<file path="config.mk">
export PLATFORM = asap7
export DESIGN_NAME = lcd_line_scheduler
export DESIGN_NICKNAME = d
export VERILOG_FILES = /design/src/rtl/lcd_line_scheduler.sv
export SDC_FILE = /design/constraint.sdc
export NUM_CORES = 1
export LEC_CHECK = 0
export BUFFER_PORTS_ARGS = -buffer_cell BUFx2_ASAP7_75t_R
export CAP_MARGIN = 25
export CORE_ASPECT_RATIO = 1.2
export CORE_UTILIZATION = 30
export CORNER = WC
export DETAILED_ROUTE_END_ITERATION = 6
export SYNTH_ARGS = -nofsm -noshare
export SYNTH_HDL_FRONTEND = slang
export SYNTH_SLANG_ARGS = --single-unit
</file>
<file path="constraint.sdc">
# times in ps, capacitances in fF
create_clock -name clk_100hz -period 1070 [get_ports clk_100hz]
set_input_delay 107 -clock clk_100hz [delete_from_list [all_inputs] [get_ports clk_100hz]]
set_output_delay 107 -clock clk_100hz [all_outputs]
set_load 5 [all_outputs]
</file>
<file path="src/rtl/lcd_line_scheduler.sv">
// rtl/lcd_line_scheduler.sv - HD44780 bus owner: power-up init, round-robin line writes, cursor restore
module lcd_line_scheduler #(
    parameter int POWERUP_CYC = 70
) (
    input  logic         clk_100hz,
    input  logic         rst,
    input  logic [1:0]   req,
    input  logic         line_sel0,
    input  logic         line_sel1,
    input  logic [127:0] text0,
    input  logic [127:0] text1,
    input  logic [6:0]   cursor_addr,
    output logic [1:0]   gnt,
    output logic [1:0]   done,
    output logic         busy,
    output logic         init_done,
    output logic         lcd_e,
    output logic         lcd_rs,
    output logic         lcd_rw,
    output logic [7:0]   lcd_data
);

    localparam int CNT_W = (POWERUP_CYC > 1) ? $clog2(POWERUP_CYC) : 1;

    typedef enum logic [2:0] {
        PWRUP,
        INIT,
        IDLE,
        ADDR,
        CHARS,
        CURSOR
    } state_t;

    state_t             state, state_n;
    logic               phase, phase_n;        // 0: e high, 1: e low (falling edge latches)
    logic [3:0]         idx, idx_n;
    logic [CNT_W-1:0]   cnt, cnt_n;
    logic               ptr, ptr_n;
    logic               winner, winner_n;
    logic               load;
    logic [127:0]       buf_text;

    logic               lcd_e_n, lcd_rs_n;
    logic [7:0]         lcd_data_n;
    logic [1:0]         gnt_n, done_n;
    logic               busy_n, init_done_n;

    logic               arb_win;
    logic               win_line;
    logic [3:0]         char_k;
    logic [7:0]         char_byte;

    function automatic logic [7:0] init_cmd(input logic [3:0] i);
        case (i)
            4'd0:    return 8'h38;
            4'd1:    return 8'h0F;
            4'd2:    return 8'h06;
            default: return 8'h01;
        endcase
    endfunction

    // On a tie the requester that was not served last wins.
    assign arb_win   = (req == 2'b11) ? ~ptr : req[1];
    assign win_line  = arb_win ? line_sel1 : line_sel0;
    assign char_k    = (state == CHARS) ? (idx + 4'd1) : 4'd0;
    assign char_byte = buf_text[{~char_k, 3'b000} +: 8];
    assign lcd_rw    = 1'b0;

    always_ff @(posedge clk_100hz or negedge rst) begin
        if (!rst) begin
            state     <= PWRUP;
            phase     <= 1'b0;
            idx       <= 4'd0;
            cnt       <= '0;
            ptr       <= 1'b1;
            winner    <= 1'b0;
            buf_text  <= '0;
            lcd_e     <= 1'b0;
            lcd_rs    <= 1'b0;
            lcd_data  <= 8'h00;
            gnt       <= 2'b00;
            done      <= 2'b00;
            busy      <= 1'b1;
            init_done <= 1'b0;
        end else begin
            state     <= state_n;
            phase     <= phase_n;
            idx       <= idx_n;
            cnt       <= cnt_n;
            ptr       <= ptr_n;
            winner    <= winner_n;
            if (load) begin
                buf_text <= arb_win ? text1 : text0;
            end
            lcd_e     <= lcd_e_n;
            lcd_rs    <= lcd_rs_n;
            lcd_data  <= lcd_data_n;
            gnt       <= gnt_n;
            done      <= done_n;
            busy      <= busy_n;
            init_done <= init_done_n;
        end
    end

    // Bus outputs are registered; each branch that starts a byte sets up its phase A values.
    always_comb begin
        state_n     = state;
        phase_n     = phase;
        idx_n       = idx;
        cnt_n       = cnt;
        ptr_n       = ptr;
        winner_n    = winner;
        load        = 1'b0;
        lcd_e_n     = 1'b0;
        lcd_rs_n    = lcd_rs;
        lcd_data_n  = lcd_data;
        gnt_n       = gnt;
        done_n      = 2'b00;
        busy_n      = busy;
        init_done_n = init_done;

        case (state)
            PWRUP: begin
                if (cnt == CNT_W'(POWERUP_CYC - 1)) begin
                    state_n    = INIT;
                    phase_n    = 1'b0;
                    idx_n      = 4'd0;
                    lcd_e_n    = 1'b1;
                    lcd_rs_n   = 1'b0;
                    lcd_data_n = init_cmd(4'd0);
                end else begin
                    cnt_n = cnt + 1'b1;
                end
            end
            INIT: begin
                if (!phase) begin
                    phase_n = 1'b1;
                end else if (idx == 4'd3) begin
                    state_n     = IDLE;
                    init_done_n = 1'b1;
                    busy_n      = 1'b0;
                end else begin
                    idx_n      = idx + 4'd1;
                    phase_n    = 1'b0;
                    lcd_e_n    = 1'b1;
                    lcd_data_n = init_cmd(idx + 4'd1);
                end
            end
            IDLE: begin
                if (|req) begin
                    load       = 1'b1;
                    winner_n   = arb_win;
                    gnt_n      = arb_win ? 2'b10 : 2'b01;
                    busy_n     = 1'b1;
                    state_n    = ADDR;
                    phase_n    = 1'b0;
                    lcd_e_n    = 1'b1;
                    lcd_rs_n   = 1'b0;
                    lcd_data_n = win_line ? 8'hC0 : 8'h80;
                end
            end
            ADDR: begin
                if (!phase) begin
                    phase_n = 1'b1;
                end else begin
                    state_n    = CHARS;
                    phase_n    = 1'b0;
                    idx_n      = 4'd0;
                    lcd_e_n    = 1'b1;
                    lcd_rs_n   = 1'b1;
                    lcd_data_n = char_byte;
                end
            end
            CHARS: begin
                if (!phase) begin
                    phase_n = 1'b1;
                end else if (idx == 4'd15) begin
                    state_n    = CURSOR;
                    phase_n    = 1'b0;
                    lcd_e_n    = 1'b1;
                    lcd_rs_n   = 1'b0;
                    lcd_data_n = {1'b1, cursor_addr};
                end else begin
                    idx_n      = idx + 4'd1;
                    phase_n    = 1'b0;
                    lcd_e_n    = 1'b1;
                    lcd_data_n = char_byte;
                end
            end
            CURSOR: begin
                if (!phase) begin
                    phase_n = 1'b1;
                end else begin
                    state_n = IDLE;
                    done_n  = winner ? 2'b10 : 2'b01;
                    gnt_n   = 2'b00;
                    busy_n  = 1'b0;
                    ptr_n   = winner;
                end
            end
            default: begin
                state_n = PWRUP;
            end
        endcase
    end

endmodule

</file>
==> out/metrics.yaml, run 1 <==
run_status:
  status: "finished, final reports clean"
critical_path:
  crit_buf_inv: 2
  cp_num_cells: 7
  crit_chain: "BUFx2 > OR3x1 > BUFx5 > AO211x2 > OA211x2 > OR5x1 > NAND3x1"
  max_stage_delay_ps: 145
  reg2reg_setup_slack_ps: 330
  required_ps: 1152
  reg2reg_to: "lcd_data[2]$_DFFE_PN0P_"
  start_kind: "flop"
  reg2regPathDepth: 7
  critPathMaxFanout: 32
  crit_path_end_kind: "flop"
  cp.arrival_ps: 822
  crit_family: "simple AND/OR/NAND/NOR gates"
  reg2reg_from: "state[2]$_DFFE_PN0P_"
  worstSetupPathType: "flop to flop"
  crit_path_top_delay_cell: "DFFASRHQNx1"
floorplanning:
  core_area_um2: 453
  num_rows: 86
  ios: 286
  die_w_um: 21.6
  initial_utilization_pct: 30.4
  dieHeight_um: 25.5
  dieArea_um2: 549
logic_synthesis:
  synth_top_area_share_pct: 44.3
  yosysSeqAreaShare_pct: 44.3
  synth_top_area_cell: "DFFASRHQNx1"
  netlist_instances: 867
  yosysWarnings: 1
  synth.area.top_cells: "DFFASRHQNx1 (44%), AO221x1 (14%), NOR2x1 (7.7%)"
  ys.flop_type: "DFFASRHQNx1"
  synthArstFlopShare_pct: 100
  avgSynthCellArea_um2: 0.159
  syn_area_um2: 138
  synth_cell_type_count: 41
  ys_ff_latch: 161
route:
  num_vias: 11100
  vias_per_cell: 7.71
  routed_wl_mm: 4.27
  route.detailed.drc: 0
  first_pass_iters: 4
  wire_per_inst_um: 2.96
  ant_nets: 0
  drtIter0Drc: 527
clock_network:
  cts_tree: "built"
  htree_levels: 4
  cts.clk_slew.worst_paths_ps: 21
  clock_path_buffers: 2
  clockRootBuffer: "BUFx8"
  postCtsSetupBuffers: 0
  cts-resized-gates: 0
  clk_latency_ps: 121
  holdBufCountCts: 0
  cts_made_buffers: 17
  cts_sinks: 161
hold_path:
  hp-class: "primary input to asynchronous set/reset pin"
sta:
  worst_slew_pin_slew_ps: 291
  slew_headroom_pct: 8.95
  post-route-min-period_ps: 740
  setup_violations: 0
  final.setup.tns_ps: 0
  clock.fmax_mhz: 1350
  fin_skew_ps: 15.2
  maxSlewViolCount: 0
  hold_violations: 0
  rsz0062_at_grt: "false"
  period_share_pct: 69.1
finish:
  final_cells: 1442
  insertedDiodeCount: 0
  final_nets: 1526
  drive_gt1_share_pct: 34.0
  syn_to_final_growth_pct: 25.2
power:
  peakVddDrop_uv: 1710
  powerDensity_mw_per_mm2: 4950
  p_leak_nw: 1510
flow_run:
  timing.max_cap.violations: 0
place:
  gp_congestion: 0.580
  dp.cells: 1410
  hpwl_mm: 3.28
  portBuffers: 284
global_routing:
  grt_use_total_pct: 9.34
  grt_pass1_vias: 10300
  grt_pass1_wl_mm: 6.18
  grt_overflow: 0
  grt_max_degree: 93
[logic make-up after synthesis]
kind of cell | synth area share, %
buffers and inverters | 6.65
and+or+nand+nor | 20.4
other | 0.0635
DFF | 44.3
AOI/OAI and AO/OA | 27.8
xor gates and xnor gates | 0.698
[flip-flops by register name (all words and copies together) (netlist names)]
name,count
gnt,2
lcd_data,8
init_done,1
lcd_rs,1
lcd_e,1
buf_text,128
winner,1
state,3
phase,1
ptr,1
idx,4
busy,1
cnt,7
done,2
[metal layers]
metal / track usage [%] / wire length [µm] / vias to the layer above
M7: 0 / 0 / -
M6: 0 / 0 / 0
M5: 3.08 / 193 / 2
M4: 4.57 / 530 / 155
M3: 17.8 / 2000 / 843
M2: 20.6 / 1550 / 6188
M1: - / - / 3933
[cells in the final DEF, fill, tap and decap left out, types with 3 or more instances in the layout]
master         n
AO32x1         6
NOR2x1       122
OAI21x1        7
AOI211x1      12
AO221x1      132
BUFx8          3
XOR2x2         3
OA21x2        12
BUFx2        290
OR3x1         18
AO211x2       25
INVx1         44
NAND2x1       18
DFFASRHQNx1  161
BUFx3          4
NOR3x1         7
NAND3x1        6
AND3x1        28
OA211x2       26
BUFx5          3
OR5x1          9
OR2x2          6
XNOR2x2        3
TIEHIx1      161
AND4x1        50
INVx3          3
AO21x1        27
AND2x2        16
AOI21x1        7
OR4x1         13
INVx5          5
BUFx16f       16
[synth_stat cells (all sizes together), types with 13 or more instances]
| library cell | n |
|---|---|
| AND4 | 50 |
| AO21 | 27 |
| AO221 | 132 |
| INV | 46 |
| NAND2 | 19 |
| OR3 | 18 |
| DFFASRHQN | 161 |
| BUF | 89 |
| AND3 | 28 |
| NOR2 | 122 |
| AND2 | 17 |
| OA211 | 26 |
| OR4 | 13 |
| AO211 | 25 |
[final cells by class]
| type | count | area, µm² |
|---|---|---|
| fillers | 2214 | 280 |
| multi-input cells | 569 | 67.5 |
| flip-flops and latches | 161 | 61.0 |
| repair buffers | 300 | 22.3 |
| tie cells | 162 | 7.09 |
| clock buffers | 20 | 5.89 |
| well taps | 172 | 5.02 |
| inverters | 46 | 2.06 |
| clock inverters | 12 | 1.59 |
[metrics by stage]
stage / instance area (µm²) / util, % / worst slack [ps] / hold slack [ps] / power [mW]
floorplan: 145 / - / 557 / 64.2 / 0.623
global placement: 165 / 36.4 / 357 / 84.0 / 0.690
detailed placement: 165 / 36.4 / 346 / 83.8 / 0.691
CTS: 172 / 38.1 / 341 / 16.3 / 0.856
global route: 172 / 38.1 / 313 / 15.2 / 0.885
finish: 172 / 38.1 / 330 / 16.8 / 0.854
[worst max path at each step]
stage                              start                      end  slack, ps
floorplan             idx[0]$_DFFE_PN0P_  lcd_data[2]$_DFFE_PN0P_        557
global placement    state[2]$_DFFE_PN0P_  lcd_data[2]$_DFFE_PN0P_        357
detailed placement  state[2]$_DFFE_PN0P_  lcd_data[2]$_DFFE_PN0P_        346
CTS                 state[2]$_DFFE_PN0P_  lcd_data[2]$_DFFE_PN0P_        341
global route        state[2]$_DFFE_PN0P_  lcd_data[2]$_DFFE_PN0P_        313
finish              state[2]$_DFFE_PN0P_  lcd_data[2]$_DFFE_PN0P_        330
[worst register-to-register path, stage delays in order, from the launching register on]
cell         delay (ps)
DFFASRHQNx1         145
BUFx2                83
OR3x1               143
BUFx5               120
AO211x2              51
OA211x2              54
OR5x1                81
NAND3x1              25
[report_power, final]
| part | internal, mW | switching, mW | total, mW |
|---|---|---|---|
| sequential | 0.240 | 0.0687 | 0.309 |
| clock | 0.0977 | 0.0651 | 0.163 |
| combinational | 0.183 | 0.198 | 0.382 |
| total | 0.521 | 0.332 | 0.854 |
No activity file was read; power rests on OpenSTA's default activity.
==> inputs of run 2 (changes only) <==
Clock period 1070 ps to 650 ps, I/O delays scaled along.
==> out/metrics.yaml, run 2 (synthesized netlist as in run 1, its figures left out) <==
sta:
  fin_skew_ps: 12.2  # -2.98 ps
  hold_violations: 0  # unchanged
  maxSlewViolCount: 0  # unchanged
  post-route-min-period_ps: 604  # -136 ps
  clock.fmax_mhz: 1660  # +23%
  fin_ws_ps: 46.3  # -284 ps
  period_share_pct: 92.9  # +24 points
  final.setup.tns_ps: 0  # unchanged
  rsz0062_at_grt: "false"
  slew_headroom_pct: 30.1  # +21 points
  setup_violations: 0  # unchanged
  worst_slew_pin_slew_ps: 224  # -67.7 ps
floorplanning:
  dieHeight_um: 25.5  # unchanged
  dieArea_um2: 549  # unchanged
  core_area_um2: 453  # unchanged
  die_w_um: 21.6  # unchanged
  num_rows: 86  # unchanged
  initial_utilization_pct: 30.4  # unchanged
  ios: 286  # unchanged
critical_path:
  worstSetupPathType: "flop to flop"
  crit_path_end_kind: "flop"
  cp.arrival_ps: 681  # -142 ps
  start_kind: "flop"
  required_ps: 727  # -426 ps
  critPathMaxFanout: 25  # -22%
route:
  first_pass_iters: 5  # +1
  drtIter0Drc: 566  # +7.4%
  ant_nets: 0  # unchanged
  num_vias: 12400  # +11%
  route.detailed.drc: 0  # unchanged
  wire_per_inst_um: 2.60  # -12%
  routed_wl_mm: 4.43  # +3.6%
  vias_per_cell: 7.24  # -6.1%
global_routing:
  gr-usage-m4_pct: 4.08  # -0.49 points
  grt_use_m2_pct: 21.8  # +1.2 points
  grt_pass1_wl_mm: 6.59  # +6.6%
  grt_overflow: 0  # unchanged
  gr-usage-m3_pct: 19.2  # +1.5 points
  grt_use_total_pct: 9.77  # +0.43 points
  grt_max_degree: 76  # -18%
  busiest_layer: "M2"
  grt_pass1_vias: 11700  # +13%
finish:
  syn_to_final_growth_pct: 39.1
  top_register: "buf_text"
  drive_gt1_share_pct: 45.4  # +11 points
  final_common_cell: "BUFx2"
  multi_input_area_um2: 67.5  # unchanged
  insertedDiodeCount: 0  # unchanged
  most-common-layout-cells: "BUFx2 (554), DFFASRHQNx1 (161), TIEHIx1 (161)"
  fillers: 2207  # -0.32%
  final_nets: 1791  # +17%
  largest_reg_flops: 128  # unchanged
  reg_top3: "buf_text (128), lcd_data (8), cnt (7)"
  final-seq-area_um2: 61.0  # unchanged
place:
  pre_cts_ws_ps: 51.9  # -294 ps
  portBuffers: 284  # unchanged
  gp_congestion: 0.586  # +1.1%
  hpwl_mm: 3.32  # +1.4%
clock_network:
  postCtsSetupBuffers: 0  # unchanged
  cts_tree: "built"
  cts_made_buffers: 17  # unchanged
  clock_path_buffers: 2  # unchanged
  htree_levels: 4  # unchanged
  cts_sinks: 161  # unchanged
  cts.clk_slew.worst_paths_ps: 21  # about the same
  holdBufCountCts: 246  # +246
  clockRootBuffer: "BUFx8"
  clk_latency_ps: 120  # -2 ps
power:
  powerDensity_mw_per_mm2: 8020  # +62%
  peakVddDrop_uv: 2700  # +58%
  p_leak_nw: 1790  # +19%
hold_path:
  hp-class: "primary input to flop"
flow_run:
  timing.max_cap.violations: 0  # unchanged
run_status:
  status: "finished, final reports clean"
## run 2: final timing paths
kind	from	to	slack (ps)	depth (start not counted)
worst max-delay path	idx[0]$_DFFE_PN0P_	lcd_data[4]$_DFFE_PN0P_	46	8
worst min-delay path	cursor_addr[5]	lcd_data[5]$_DFFE_PN0P_	6	3
worst max register to register	idx[0]$_DFFE_PN0P_	lcd_data[4]$_DFFE_PN0P_	46	8
worst min register to register	gnt[1]$_DFFE_PN0P_	gnt[1]$_DFFE_PN0P_	84	1
max in group asynchronous	rst	buf_text[83]$_DFFE_PN0P_	494	5
min in group asynchronous	rst	busy$_DFFE_PN1P_	20	4
## run 2: per-stage QoR
stage,total power [mW],utilization (%),cell area [µm²],hold slack [ps],cells
floorplan,1.03,-,145,22.2,1027
CTS,1.54,42.3,192,2.05,1705
detailed placement,1.14,36.8,166,80.3,1428
global route,1.59,42.3,192,0.279,1706
finish,1.54,42.3,192,5.65,1706
global placement,1.14,36.8,166,80.5,1428
## run 2: routing by layer
layer / routed length (µm) / share of wire, %
M2: 1540 / 35
M3: 2130 / 48
M4: 590 / 13
M5: 173 / 3.9
M6: 0 / 0
M7: 0 / 0
## run 2: area by class of cell
class / count / area share (%)
Clock buffer: 25 / 3.45
Clock inverter: 6 / 0.266
Inverter: 46 / 1.07
Multi-Input combinational cell: 569 / 35.2
Sequential cell: 161 / 31.8
Tap cell: 172 / 2.62
Tie cell: 162 / 3.70
Timing Repair Buffer: 565 / 21.8
## run 2: where the power goes
| part | internal (mW) | switching, mW | leakage, nW |
|---|---|---|---|
| clock | 0.172 | 0.0983 | 150 |
| sequential | 0.396 | 0.107 | 378 |
| combinational | 0.400 | 0.363 | 1260 |
| total | 0.968 | 0.569 | 1790 |
## run 2: critical path, cell delays in order, from the launching register on
cell and delay (ps):
DFFASRHQNx1 134, BUFx2 103, OAI21x1 29, AND4x1 38, BUFx3 55, AO211x2 47, AO33x2 64, OR4x1 66
AOI22x1 23
